## src/rtl/tmr_pkg.sv

```systemverilog
// Shared types for the TMR fault manager: FSM states, voter verdicts and ALU ids.
// fsm_state exposes tmr_state_t directly, so its encoding is part of the debug interface.
package tmr_pkg;

   typedef enum logic [1:0] {
      NORMAL   = 2'd0,
      RETRY    = 2'd1,
      DEGRADED = 2'd2,
      FATAL    = 2'd3
   } tmr_state_t;

   typedef enum logic [2:0] {
      OK     = 3'd0,
      F_ALU1 = 3'd1,
      F_ALU2 = 3'd2,
      F_ALU3 = 3'd3,
      NO_MAJ = 3'd4
   } tmr_fault_t;

   localparam logic [1:0] ALU_NONE = 2'd0;
   localparam logic [1:0] ALU1_ID  = 2'd1;
   localparam logic [1:0] ALU2_ID  = 2'd2;
   localparam logic [1:0] ALU3_ID  = 2'd3;

   // Maps a single-ALU fault verdict to its external ALU id; OK/NO_MAJ give ALU_NONE.
   function automatic logic [1:0] fault_to_id(input tmr_fault_t f);
      case (f)
         F_ALU1:  return ALU1_ID;
         F_ALU2:  return ALU2_ID;
         F_ALU3:  return ALU3_ID;
         default: return ALU_NONE;
      endcase
   endfunction

endpackage

```

## src/rtl/tmr_fault_manager_if.sv

```systemverilog
// Voter-to-fault-manager bundle. The slave modport is the manager; the master
// modport is the voter/pipeline side that supplies flags and consumes stall/retry.
interface tmr_fault_manager_if #(
   parameter int unsigned CNT_W = 4
);
   logic               result_valid;
   logic               alu1_alu2_match;
   logic               alu1_alu3_match;
   logic               alu2_alu3_match;
   logic               clear_faults;
   logic               retry_req;
   logic               pipe_stall;
   logic [2:0]         alu_disable;
   logic [3*CNT_W-1:0] alu_err_cnt;
   logic               fault_event;
   logic [1:0]         fault_alu_id;
   logic               fatal_error;
   logic [1:0]         fsm_state;

   modport master (
      output result_valid, alu1_alu2_match, alu1_alu3_match, alu2_alu3_match, clear_faults,
      input  retry_req, pipe_stall, alu_disable, alu_err_cnt, fault_event, fault_alu_id,
             fatal_error, fsm_state
   );

   modport slave (
      input  result_valid, alu1_alu2_match, alu1_alu3_match, alu2_alu3_match, clear_faults,
      output retry_req, pipe_stall, alu_disable, alu_err_cnt, fault_event, fault_alu_id,
             fatal_error, fsm_state
   );
endinterface

```

## src/rtl/tmr_fault_classifier.sv

```systemverilog
// Combinational verdict from the three pairwise match flags and the disable mask.
// With one ALU masked, only the flag between the two remaining ALUs matters.
module tmr_fault_classifier
   import tmr_pkg::*;
(
   input  logic       m12_i,
   input  logic       m13_i,
   input  logic       m23_i,
   input  logic [2:0] mask_i,
   output tmr_fault_t fault_o
);

   always_comb begin
      fault_o = NO_MAJ;
      unique case (mask_i)
         3'b000: begin
            case ({m12_i, m13_i, m23_i})
               3'b111:  fault_o = OK;
               3'b100:  fault_o = F_ALU3;
               3'b010:  fault_o = F_ALU2;
               3'b001:  fault_o = F_ALU1;
               // No flags, or a non-transitive pair of flags: nothing can be trusted.
               default: fault_o = NO_MAJ;
            endcase
         end
         3'b001:  fault_o = m23_i ? OK : NO_MAJ;
         3'b010:  fault_o = m13_i ? OK : NO_MAJ;
         3'b100:  fault_o = m12_i ? OK : NO_MAJ;
         default: fault_o = NO_MAJ;
      endcase
   end

endmodule

```

## src/rtl/tmr_fault_manager.sv

```systemverilog
// TMR fault manager: classifies voter results, counts per-ALU faults, drives
// retry/stall, degrades to dual mode on a persistent fault and latches fatal errors.
module tmr_fault_manager
   import tmr_pkg::*;
#(
   parameter int unsigned CNT_W          = 4,
   parameter int unsigned PERSIST_THRESH = 3,
   parameter int unsigned RETRY_MAX      = 2
) (
   input logic               clk,
   input logic               rst_n,
   tmr_fault_manager_if.slave fm_if
);

   localparam int unsigned RetryW = $clog2(RETRY_MAX + 1);

   tmr_state_t                  state_q, state_d;
   logic [2:0][CNT_W-1:0]       cnt_q, cnt_d;
   logic [2:0][CNT_W-1:0]       persist_q, persist_d;
   logic [2:0]                  mask_q, mask_d;
   logic [RetryW-1:0]           retries_q, retries_d;
   logic                        retry_req_q, retry_req_d;
   logic                        fault_event_q, fault_event_d;
   logic [1:0]                  fault_id_q, fault_id_d;

   tmr_fault_t fault;
   logic [1:0] fault_id;
   logic [1:0] idx;

   tmr_fault_classifier u_classifier (
      .m12_i   (fm_if.alu1_alu2_match),
      .m13_i   (fm_if.alu1_alu3_match),
      .m23_i   (fm_if.alu2_alu3_match),
      .mask_i  (mask_q),
      .fault_o (fault)
   );

   assign fault_id = fault_to_id(fault);
   assign idx      = fault_id - 2'd1;

   function automatic logic [CNT_W-1:0] sat_inc(input logic [CNT_W-1:0] v);
      return (v == '1) ? v : v + CNT_W'(1);
   endfunction

   always_comb begin
      state_d       = state_q;
      cnt_d         = cnt_q;
      persist_d     = persist_q;
      mask_d        = mask_q;
      retries_d     = retries_q;
      retry_req_d   = 1'b0;
      fault_event_d = 1'b0;
      fault_id_d    = ALU_NONE;

      if (fm_if.clear_faults) begin
         state_d   = NORMAL;
         cnt_d     = '0;
         persist_d = '0;
         mask_d    = '0;
         retries_d = '0;
      end else if (fm_if.result_valid) begin
         unique case (state_q)
            NORMAL, RETRY: begin
               if (fault == NO_MAJ) begin
                  if (state_q == NORMAL) begin
                     retry_req_d = 1'b1;
                     retries_d   = RetryW'(1);
                     state_d     = RETRY;
                  end else if (retries_q < RetryW'(RETRY_MAX)) begin
                     retry_req_d = 1'b1;
                     retries_d   = retries_q + RetryW'(1);
                  end else begin
                     state_d = FATAL;
                  end
               end else begin
                  state_d   = NORMAL;
                  retries_d = '0;
                  persist_d = '0;
                  if (fault != OK) begin
                     // Only the faulting ALU keeps its run of consecutive faults.
                     persist_d[idx] = sat_inc(persist_q[idx]);
                     cnt_d[idx]     = sat_inc(cnt_q[idx]);
                     fault_event_d  = 1'b1;
                     fault_id_d     = fault_id;
                     if (persist_d[idx] >= CNT_W'(PERSIST_THRESH)) begin
                        mask_d[idx] = 1'b1;
                        state_d     = DEGRADED;
                     end
                  end
               end
            end
            DEGRADED: begin
               if (fault == NO_MAJ) state_d = FATAL;
            end
            FATAL: begin
            end
         endcase
      end
   end

   always_ff @(posedge clk or negedge rst_n) begin
      if (!rst_n) begin
         state_q       <= NORMAL;
         cnt_q         <= '0;
         persist_q     <= '0;
         mask_q        <= '0;
         retries_q     <= '0;
         retry_req_q   <= 1'b0;
         fault_event_q <= 1'b0;
         fault_id_q    <= ALU_NONE;
      end else begin
         state_q       <= state_d;
         cnt_q         <= cnt_d;
         persist_q     <= persist_d;
         mask_q        <= mask_d;
         retries_q     <= retries_d;
         retry_req_q   <= retry_req_d;
         fault_event_q <= fault_event_d;
         fault_id_q    <= fault_id_d;
      end
   end

   assign fm_if.retry_req    = retry_req_q;
   assign fm_if.pipe_stall   = (state_q == RETRY) || (state_q == FATAL);
   assign fm_if.alu_disable  = mask_q;
   assign fm_if.alu_err_cnt  = cnt_q;
   assign fm_if.fault_event  = fault_event_q;
   assign fm_if.fault_alu_id = fault_id_q;
   assign fm_if.fatal_error  = (state_q == FATAL);
   assign fm_if.fsm_state    = state_q;

endmodule

```

## src/flat_wrapper.sv

```systemverilog
// flat-port wrapper written by rule: the top's interface ports become plain ports
module tmr_fault_manager_flat import tmr_pkg::*;
#(
   parameter int unsigned CNT_W          = 4,
   parameter int unsigned PERSIST_THRESH = 3,
   parameter int unsigned RETRY_MAX      = 2
)
  (clk, rst_n, fm_if_result_valid, fm_if_alu1_alu2_match, fm_if_alu1_alu3_match, fm_if_alu2_alu3_match, fm_if_clear_faults, fm_if_retry_req, fm_if_pipe_stall, fm_if_alu_disable, fm_if_alu_err_cnt, fm_if_fault_event, fm_if_fault_alu_id, fm_if_fatal_error, fm_if_fsm_state);
  tmr_fault_manager_if #(.CNT_W(CNT_W)) fm_if_i ();
  input logic clk;
  input logic rst_n;
  input wire logic [$bits(fm_if_i.result_valid)-1:0] fm_if_result_valid;
  input wire logic [$bits(fm_if_i.alu1_alu2_match)-1:0] fm_if_alu1_alu2_match;
  input wire logic [$bits(fm_if_i.alu1_alu3_match)-1:0] fm_if_alu1_alu3_match;
  input wire logic [$bits(fm_if_i.alu2_alu3_match)-1:0] fm_if_alu2_alu3_match;
  input wire logic [$bits(fm_if_i.clear_faults)-1:0] fm_if_clear_faults;
  output wire logic [$bits(fm_if_i.retry_req)-1:0] fm_if_retry_req;
  output wire logic [$bits(fm_if_i.pipe_stall)-1:0] fm_if_pipe_stall;
  output wire logic [$bits(fm_if_i.alu_disable)-1:0] fm_if_alu_disable;
  output wire logic [$bits(fm_if_i.alu_err_cnt)-1:0] fm_if_alu_err_cnt;
  output wire logic [$bits(fm_if_i.fault_event)-1:0] fm_if_fault_event;
  output wire logic [$bits(fm_if_i.fault_alu_id)-1:0] fm_if_fault_alu_id;
  output wire logic [$bits(fm_if_i.fatal_error)-1:0] fm_if_fatal_error;
  output wire logic [$bits(fm_if_i.fsm_state)-1:0] fm_if_fsm_state;
  assign fm_if_i.result_valid = fm_if_result_valid;
  assign fm_if_i.alu1_alu2_match = fm_if_alu1_alu2_match;
  assign fm_if_i.alu1_alu3_match = fm_if_alu1_alu3_match;
  assign fm_if_i.alu2_alu3_match = fm_if_alu2_alu3_match;
  assign fm_if_i.clear_faults = fm_if_clear_faults;
  assign fm_if_retry_req = fm_if_i.retry_req;
  assign fm_if_pipe_stall = fm_if_i.pipe_stall;
  assign fm_if_alu_disable = fm_if_i.alu_disable;
  assign fm_if_alu_err_cnt = fm_if_i.alu_err_cnt;
  assign fm_if_fault_event = fm_if_i.fault_event;
  assign fm_if_fault_alu_id = fm_if_i.fault_alu_id;
  assign fm_if_fatal_error = fm_if_i.fatal_error;
  assign fm_if_fsm_state = fm_if_i.fsm_state;
  tmr_fault_manager #(.CNT_W(CNT_W), .PERSIST_THRESH(PERSIST_THRESH), .RETRY_MAX(RETRY_MAX)) u_core (.clk(clk), .rst_n(rst_n), .fm_if(fm_if_i));
endmodule
```

## config.mk

```make
export PLATFORM = asap7
export DESIGN_NAME = tmr_fault_manager_flat
export DESIGN_NICKNAME = d
export VERILOG_FILES = /design/src/rtl/tmr_pkg.sv /design/src/rtl/tmr_fault_manager_if.sv /design/src/rtl/tmr_fault_classifier.sv /design/src/rtl/tmr_fault_manager.sv /design/src/flat_wrapper.sv
export SDC_FILE = /design/constraint.sdc
export NUM_CORES = 1
export LEC_CHECK = 0
export BUFFER_PORTS_ARGS = -buffer_cell BUFx2_ASAP7_75t_R
export CAP_MARGIN = 20
export CORE_UTILIZATION = 55
export CORNER = TC
export CTS_BUF_LIST = BUFx4_ASAP7_75t_R
export DETAILED_ROUTE_END_ITERATION = 10
export GPL_TIMING_DRIVEN = 0
export PLACE_DENSITY_LB_ADDON = 0.2
export SLEW_MARGIN = 20
export SYNTH_ARGS = -nofsm -noshare
export SYNTH_HDL_FRONTEND = slang
export SYNTH_SLANG_ARGS = --single-unit
export TNS_END_PERCENT = 10
```

## constraint.sdc

```tcl
# times in ps, capacitances in fF
create_clock -name clk -period 360 [get_ports clk]
set_input_delay 36 -clock clk [delete_from_list [all_inputs] [get_ports clk]]
set_output_delay 36 -clock clk [all_outputs]
set_load 2 [all_outputs]
```

==> results of run 1 <==
[registers in the layout, summed over array words and instances (netlist names)]
name / flops
u_core.fm_if.fault_event: 1
u_core.fm_if.fsm_state: 2
u_core.fm_if.retry_req: 1
u_core.fm_if.alu_err_cnt: 12
u_core.fm_if.fault_alu_id: 2
u_core.persist_q: 12
u_core.fm_if.alu_disable: 3
u_core.retries_q: 2
[routing by layer]
layer	wire length [µm]	up-vias	GRT usage
M1	-	796	-
M2	190	1201	0.1795
M3	274	177	0.1592
M4	70	17	0.02786
M5	10	0	0.01627
M6	0	0	0
M7	0	-	0
[cells in the final DEF (no fill, tap or decap), types with 2 or more instances in the layout]
master       count
AND4x1           2
OA222x2          5
OA211x2          4
OR2x2            2
AND3x2           4
NOR2x1           4
BUFx6f           4
NAND2x1          9
BUFx4            6
BUFx2           29
BUFx4f           3
AND3x1           2
AO21x2           3
TIEHIx1         35
AO21x1          10
OR4x2            3
INVx1           39
AO222x2          6
OAI21x1          2
AND2x2           6
OAI22x1         24
DFFASRHQNx1     35
OA21x2           7
AO32x1           6
INVx2            2
NAND3x1          2
AOI21x1          2
[how the worst max path moves through the flow]
| stage | slack (ps) | cells after the start | end | start |
|---|---|---|---|---|
| floorplan | 60 | 8 | u_core.fm_if.alu_err_cnt[1] | u_core.fm_if.alu_disable[1] |
| global placement | 50 | 7 | u_core.persist_q[1] | u_core.fm_if.alu_disable[2] |
| detailed placement | 49 | 8 | u_core.fm_if.alu_err_cnt[1] | u_core.fm_if.alu_disable[1] |
| CTS | 48 | 8 | u_core.fm_if.alu_err_cnt[9] | u_core.fm_if.alu_disable[1] |
| global route | 40 | 7 | u_core.fm_if.alu_err_cnt[5] | u_core.fm_if.alu_disable[2] |
| finish | 43 | 7 | u_core.fm_if.alu_err_cnt[5] | u_core.fm_if.alu_disable[2] |
[cell type report]
class,count,area share
flip-flops and latches,35,0.3824
multi-input cells,107,0.3693
repair buffers,26,0.05462
inverters,39,0.04916
tie cells,35,0.04412
well taps,52,0.04370
plain buffers,11,0.03571
clock buffers,6,0.01765
clock inverters,2,0.003361
[worst reg2reg max path, stage delays in order, from the launching register on]
cell         delay [ps]
DFFASRHQNx1          77
AND3x2               32
AND4x1               21
BUFx6f               21
AO222x2              55
OA211x2              42
AO21x2               32
OAI22x1              15
[cells by family after synthesis]
logic type	after synthesis
compound gates	72
simple gates	35
other cells	1
buf+inv	50
flops	35
[stage by stage]
step	setup slack [ps]	instance area, µm²	total power [mW]
floorplan	59.96	30.56	0.09841
global placement	49.69	33.97	0.1062
detailed placement	48.87	33.97	0.1064
CTS	47.65	34.70	0.1745
global route	40.33	34.70	0.1792
finish	42.89	34.70	0.1739
[where the power goes]
group	internal, mW	switching [mW]
Combinational	0.0127	0.0231
Clock	0.0314	0.0379
Sequential	0.0675	0.00125
==> flow_summary_export.csv, run 1 <==
group,metric,value,unit
global_routing,grt_max_degree,36,
setup_path,reg2reg_from,"u_core.fm_if.alu_disable[2]",
sta,final_hold_viol_count,0,
routing,drt_wl_total,547,µm
setup_path,start_kind,"register",
setup_path,slowest_stage,"DFFASRHQNx1",
setup_path,cp_top_family,"compound AO/OA/AOI/OAI gates",
synth,ys_ff_latch,35,
layout,multi_input_area,12.82,µm²
synth,synth_area_leaders,"DFFASRHQNx1, OAI22x1, INVx1",
power,leakage,24.71,nW
setup_path,r2r_cells,7,
routing,drtPass1Iterations,4,
die,num_rows,26,
sta,worst_hold_slack,1.791,ps
synth,synth.most_common_cell,"INVx1",
layout,antenna_cells,0,
place,dp_hpwl,400.9,µm
routing,wl_per_cell,1.748,µm
routing,drtAntennaViolNets,0,
layout,area_delta_synth_final,19.36,%
synth,synth_comb_area_leader,"compound AO/OA/AOI/OAI gates",
die,chipHeight,9.270,µm
global_routing,globalRouteOverflowTotal,0,
sta,post-route-period-util,0.8809,
routing,drcViolationCount,0,
synth,synth_ff_type,"DFFASRHQNx1",
setup_path,crit_type,"register to register",
cts,cts_tree,"built",
cts,root_buffer,"BUFx4",
synth,syn_area,29.07,µm²
layout,finalNetCount,267,
global_routing,gr-usage-all-layers,0.07865,
setup_path,crit_path_max_fanout,10,
cts,hold_buffers,0,
power,p_per_area,5010,nW/µm²
synth,syn_area_per_cell,0.1506,µm²
synth,synth_xor_area_frac,0,
cts,clock_path_buffers,2,
layout,fin_util,0.6831,
setup_path,cpPeakStageDelay,77,ps
cts,cts_buffers,5,
global_routing,grt_pass1_vias,1880,
sta,setup_viol,0,
run_status,status,"complete, no violations",
synth,yosysTopAreaCellShare,0.4564,
cts,clkSlewWorstSetupHoldPaths,22,ps
synth,netlist_instances,193,
sta,clock_skew,3.811,ps
synth,async_flop_share,1.000,
sta,setup_tns,0,ps
place,numPortBuffers,26,
synth,synthSimpleGateAreaFrac,0.1174,
routing,avgViaCountPerCell,7.000,
setup_path,timing.critical_path.buf_inv,1,
die,start_util,0.5723,
cts,insertion_delay,55,ps
layout,drive_gt1_frac,0.3333,
place,place_congestion,0.5329,
global_routing,grt_pass1_wl,873,µm
layout,seqCellArea,13.27,µm²
setup_path,crit_chain,"AND3x2 -> AND4x1 -> BUFx6f -> AO222x2 -> OA211x2 -> AO21x2 -> OAI22x1",
routing,dr.first_iter.drc_count,34,
die,dieArea,85.93,µm²
die,core,50.80,µm²
synth,synth_cell_types,30,
setup_path,required,394,ps
die,ios,30,
synth,yosysWarnings,1,
sta,fmax,3.153,GHz
cts,cts_sinks,35,
power,vdd_drop_max,0.001624,V
synth,synth-compound-area-share,0.3235,
synth,synthAdderAreaFrac,0,
synth,yosysTopAreaCell,"DFFASRHQNx1",
sta,tightest_slew,160.0,ps
hold_path,hold_class,"input pin to async pin",
flow_run,timing.max_cap.violations,0,
sta,post-route-min-period,317.1,ps
cts,cts_setup_buffers,0,
routing,via_count,2191,
layout,n_fill_cell,283,
sta,max_slew_margin,0.5001,
setup_path,rr_endpoint,"u_core.fm_if.alu_err_cnt[5]",
synth,seq_area_frac_synth,0.4564,
layout,instances_no_fill,313,
cts,post_cts_resized,0,
setup_path,cp-end-kind,"register",
synth,ys_top_cells_by_count,"INVx1, DFFASRHQNx1, OAI22x1",
sta,rsz0062_at_grt,"no",
cts,htreeDepth,2,
place,dp_cells,305,
sta,final_max_slew_viol_count,0,
setup_path,reg2reg_slack,43,ps
setup_path,cp_data_arrival_time,351,ps
die,die_w,9.270,µm
Power figures use the tool's default switching activity.
==> inputs of run 2 (changes only) <==
Settings changed: CAP_MARGIN 20 to unset, CELL_PAD_IN_SITES_DETAIL_PLACEMENT set to 2, CELL_PAD_IN_SITES_GLOBAL_PLACEMENT set to 2, CORE_UTILIZATION 55 to 41.
==> flow_summary_export.csv, run 2 (synthesis gave the netlist of run 1 again) <==
group,metric,value,unit
routing,dr.first_iter.drc_count,51,
die,chipHeight,10.42,µm
setup_path,cpPeakStageDelay,78,ps
global_routing,globalRouteOverflowTotal,0,
sta,post-route-period-util,0.8830,
setup_path,crit_chain,"AND3x2 -> AND4x1 -> BUFx6f -> AO222x2 -> OA211x2 -> AO21x2 -> OAI22x1",
routing,via_count,2218,
cts,root_buffer,"BUFx4",
sta,worst_hold_slack,2.756,ps
global_routing,gr-usage-all-layers,0.07630,
sta,tightest_slew,157.5,ps
global_routing,grt_max_degree,36,
sta,post-route-min-period,317.9,ps
setup_path,crit_type,"register to register",
power,leakage,24.76,nW
cts,post_cts_resized,0,
setup_path,slowest_stage,"DFFASRHQNx1",
setup_path,reg2reg_slack,42,ps
cts,htreeDepth,2,
cts,insertion_delay,55,ps
flow_run,timing.max_cap.violations,0,
layout,fin_util,0.5157,
die,num_rows,30,
place,preCtsSetupSlack,46.33,ps
layout,antenna_cells,0,
setup_path,cp_data_arrival_time,353,ps
routing,wl_m2,233,µm
cts,cts_setup_buffers,0,
die,die_w,10.42,µm
global_routing,grt_pass1_vias,2124,
place,dp_hpwl,492.3,µm
routing,drt_wl_total,662,µm
layout,layout_commonest_cell,"INVx1",
power,vdd_drop_max,0.001763,V
setup_path,required,395,ps
layout,drive_gt1_frac,0.3333,
die,ios,30,
routing,top_layer,"M5",
place,place_congestion,0.5588,
cts,cts_tree,"built",
setup_path,cp-end-kind,"register",
setup_path,timing.critical_path.buf_inv,1,
sta,setup_tns,0,ps
setup_path,cp_top_family,"compound AO/OA/AOI/OAI gates",
sta,fmax,3.146,GHz
hold_path,hold_class,"input pin to async pin",
die,dieArea,108.6,µm²
routing,dr_wl_m4,53,µm
sta,final_max_slew_viol_count,0,
cts,cts_buffers,5,
routing,m3_length,359,µm
power,fin_total_pwr,0.1777,mW
setup_path,start_kind,"register",
sta,final_hold_viol_count,0,
routing,drtPass1Iterations,4,
power,p_per_area,5082,nW/µm²
run_status,status,"complete, no violations",
die,core,67.80,µm²
layout,area_delta_synth_final,20.26,%
sta,clock_skew,3.039,ps
layout,finalNetCount,267,
place,numPortBuffers,26,
routing,wl_per_cell,2.062,µm
sta,worst_slack,42.11,ps
cts,hold_buffers,0,
cts,clock_path_buffers,2,
cts,clkSlewWorstSetupHoldPaths,23,ps
routing,avgViaCountPerCell,6.910,
layout,most-common-layout-cells,"INVx1, DFFASRHQNx1, TIEHIx1, BUFx2, OAI22x1",
cts,cts_sinks,35,
setup_path,crit_path_max_fanout,10,
routing,drtAntennaViolNets,0,
routing,drcViolationCount,0,
sta,setup_viol,0,
global_routing,grt_pass1_wl,1059,µm
sta,max_slew_margin,0.5078,
sta,rsz0062_at_grt,"no",
die,start_util,0.4288,
-- run 2: per-stage QoR --
stage	std cells	cell area, µm²
after global placement	313	34.20
after global routing	321	34.96
after floorplan	227	30.56
after CTS	321	34.96
final	321	34.96
after detailed placement	313	34.20
-- run 2: path summary, 6_finish.rpt --
kind | startpoint | to | depth (start not counted)
min in group clk | fm_if_clear_faults | u_core.retries_q[1] | 3
max in group asynchronous | rst_n | u_core.persist_q[1] | 1
max | u_core.fm_if.alu_disable[2] | u_core.fm_if.alu_err_cnt[9] | 7
max reg2reg | u_core.fm_if.alu_disable[2] | u_core.fm_if.alu_err_cnt[9] | 7
min | rst_n | u_core.persist_q[0] | 1
min reg2reg | u_core.persist_q[11] | u_core.persist_q[11] | 1
-- run 2: worst register-to-register path: cells and delay by family, from the launching register on --
kind / cells / stage delay, ps
flops: 1 / 78
buf+inv: 1 / 22
compound gates: 4 / 144
simple gates: 2 / 54
-- run 2: per-layer routing --
metal	vias to the layer above	track usage
M6	0	0
M7	-	0
M5	0	0.01922
M4	24	0.02069
M1	796	-
M3	125	0.1702
M2	1273	0.1578
-- run 2: power by group --
group          total, mW  switching [mW]  internal, mW
Combinational     0.0364          0.0237        0.0127
Clock             0.0725          0.0404        0.0320
Sequential        0.0689         0.00134        0.0675
-- run 2: area by class of cell --
class                           count  area, µm²
Tap cell                           60      1.750
Timing Repair Buffer               26      1.895
Clock inverter                      2     0.1458
Fill cell                         457      32.83
Tie cell                           35      1.531
Inverter                           39      1.706
Buffer                             11      1.239
Multi-Input combinational cell    107      12.82
Clock buffer                        6     0.6124
Sequential cell                    35      13.27
==> inputs of run 3 (changes only) <==
Settings changed: ABC_AREA set to 1.
==> flow_summary_export.csv, run 3 <==
group,metric,value,unit
run_status,status,"complete, no violations",
sta,final_hold_viol_count,0,
place,dp_cells,398,
routing,avgViaCountPerCell,5.859,
routing,dr_wl_m4,29,µm
cts,post_cts_resized,0,
cts,cts_buffers,5,
sta,fmax,3.263,GHz
sta,post-route-period-util,0.8513,
power,vdd_drop_max,0.001163,V
cts,clkSlewWorstSetupHoldPaths,21,ps
layout,area_delta_synth_final,15.56,%
cts,cts_setup_buffers,0,
synth,async_flop_share,1.000,
flow_run,timing.max_cap.violations,0,
hold_path,min_path_cells,2,
synth,synth_cell_types,28,
setup_path,cp_data_arrival_time,341,ps
hold_path,hold_path_end,"u_core.fm_if.alu_disable[2]",
global_routing,grt_max_degree,36,
layout,drive_gt1_frac,0.2545,
routing,drtAntennaViolNets,0,
synth,synth_area_leaders,"DFFASRHQNx1, NAND3x1, OAI21x1",
synth,yosysTopAreaCellShare,0.3463,
place,preCtsSetupSlack,49.35,ps
layout,multi_input_area,20.65,µm²
cts,root_buffer,"BUFx4",
routing,drtPass1Iterations,3,
routing,wl_m2,314,µm
die,die_w,11.67,µm
power,p_per_area,4590,nW/µm²
place,place_congestion,0.5179,
setup_path,crit_type,"register to register",
setup_path,reg2reg_slack,54,ps
synth,seq_area_frac_synth,0.3463,
synth,yosysWarnings,1,
die,dieArea,136.1,µm²
setup_path,crit_path_max_fanout,10,
routing,drt_wl_total,760,µm
cts,clock_path_buffers,2,
setup_path,r2r_cells,9,
setup_path,reg2reg_from,"u_core.fm_if.alu_disable[2]",
routing,m3_length,395,µm
setup_path,required,395,ps
global_routing,grt_pass1_wl,1222,µm
place,dp_hpwl,581.1,µm
die,num_rows,35,
layout,seqCellArea,13.27,µm²
die,chipHeight,11.67,µm
synth,syn_area_per_cell,0.1424,µm²
layout,antenna_cells,0,
cts,cts_tree,"built",
setup_path,rr_endpoint,"u_core.persist_q[2]",
sta,worst_hold_slack,6.262,ps
cts,cts_sinks,35,
cts,hold_buffers,0,
synth,ys_top_cells_by_count,"INVx1, NAND3x1, DFFASRHQNx1",
sta,tightest_slew,167.4,ps
sta,clock_skew,3.245,ps
hold_path,hold_class,"input pin to register",
sta,final_max_slew_viol_count,0,
routing,via_count,2367,
layout,finalNetCount,342,
routing,dr.first_iter.drc_count,31,
synth,syn_area,38.32,µm²
setup_path,cp-end-kind,"register",
die,core,90.83,µm²
sta,worst_slack,53.52,ps
global_routing,globalRouteOverflowTotal,0,
synth,ys_ff_latch,35,
routing,drcViolationCount,0,
synth,synth_ff_type,"DFFASRHQNx1",
cts,htreeDepth,2,
power,leakage,33.00,nW
sta,max_slew_margin,0.4767,
setup_path,start_kind,"register",
sta,setup_viol,0,
global_routing,grt_pass1_vias,2435,
sta,setup_tns,0,ps
layout,layout_commonest_cell,"INVx1",
sta,rsz0062_at_grt,"no",
hold_path,worstHoldStart,"fm_if_clear_faults",
place,numPortBuffers,25,
global_routing,gr-usage-all-layers,0.07198,
synth,yosysTopAreaCell,"DFFASRHQNx1",
cts,insertion_delay,55,ps
layout,instances_no_fill,404,
sta,post-route-min-period,306.5,ps
routing,wl_per_cell,1.881,µm
layout,most-common-layout-cells,"INVx1, NAND3x1, DFFASRHQNx1, TIEHIx1, OAI21x1",
synth,synth.most_common_cell,"INVx1",
layout,n_fill_cell,611,
synth,netlist_instances,269,
die,start_util,0.4218,
die,ios,30,
-- run 3: changes by cell type after synthesis, moves of 6 or more --
cell and delta:
NOR2x1 +7, AO21x1 -7, NAND3x1 +38, OAI21x1 +32
NAND2x1 +21, INVx1 +8, OAI22x1 -22, AO32x1 -6
AO222x2 -6, NAND2x2 +11
-- run 3: cells by family (layout without fill, tap and decap cells) --
logic type                after synthesis  count (layout)  synth area share
and+or+nand+nor                       115             115            0.3847
xor gates and xnor gates                3               3           0.01294
DFF                                    35              35            0.3463
other                                   1              35          0.001142
buffers and inverters                  68              99            0.1138
AOI/OAI and AO/OA                      47              47            0.1412
-- run 3: layout make-up --
type / instances / area share
Tie cell: 35 / 0.03457
Clock buffer: 6 / 0.01383
Tap cell: 70 / 0.04610
Sequential cell: 35 / 0.2996
Inverter: 54 / 0.05663
Timing Repair Buffer: 25 / 0.04116
Multi-Input combinational cell: 165 / 0.4662
Buffer: 14 / 0.04182
-- run 3: routing by layer --
layer	vias up	track usage	part of all wire
M7	-	0	0
M6	0	0	0
M5	0	0.01898	0.026
M4	21	0.01685	0.038
M3	62	0.1568	0.52
M2	1354	0.1551	0.41
M1	930	-	-
-- run 3: metrics by stage --
step / power [mW] / area [µm²] / util
floorplan: 0.1272 / 39.80 / -
global placement: 0.1391 / 43.67 / 0.4807
detailed placement: 0.1398 / 43.67 / 0.4807
CTS: 0.2065 / 44.28 / 0.4875
global route: 0.2125 / 44.28 / 0.4875
finish: 0.2032 / 44.28 / 0.4875
-- run 3: worst max-delay path by stage --
stage / slack (ps) / cells past startpoint / from / to
final: 54 / 9 / u_core.fm_if.alu_disable[2] / u_core.persist_q[2]
after floorplan: 72 / 8 / u_core.fm_if.alu_disable[0] / u_core.persist_q[9]
after CTS: 50 / 9 / u_core.fm_if.alu_disable[2] / u_core.fm_if.alu_disable[0]
after global placement: 54 / 10 / u_core.fm_if.alu_disable[2] / u_core.fm_if.alu_disable[0]
after global routing: 36 / 10 / u_core.fm_if.alu_disable[2] / u_core.fm_if.alu_disable[0]
after detailed placement: 49 / 9 / u_core.fm_if.alu_disable[2] / u_core.fm_if.alu_disable[0]
-- run 3: worst max-delay path: stages (launching register included) --
cell and delay [ps]:
DFFASRHQNx1 76, NAND2x2 19, NOR2x2 18, BUFx4f 34, NAND3x1 17, NAND3x1 35
INVx1 25, OAI21x1 20, OAI21x1 22, OAI21x1 17
-- run 3: power breakdown --
part / total (mW) / switching (mW) / internal, mW / leakage (nW)
Clock: 0.0662 / 0.0361 / 0.0301 / 0.716
Sequential: 0.0732 / 0.00261 / 0.0705 / 5.00
Combinational: 0.0638 / 0.0427 / 0.0211 / 27.3
Total: 0.203 / 0.0814 / 0.122 / 33.0
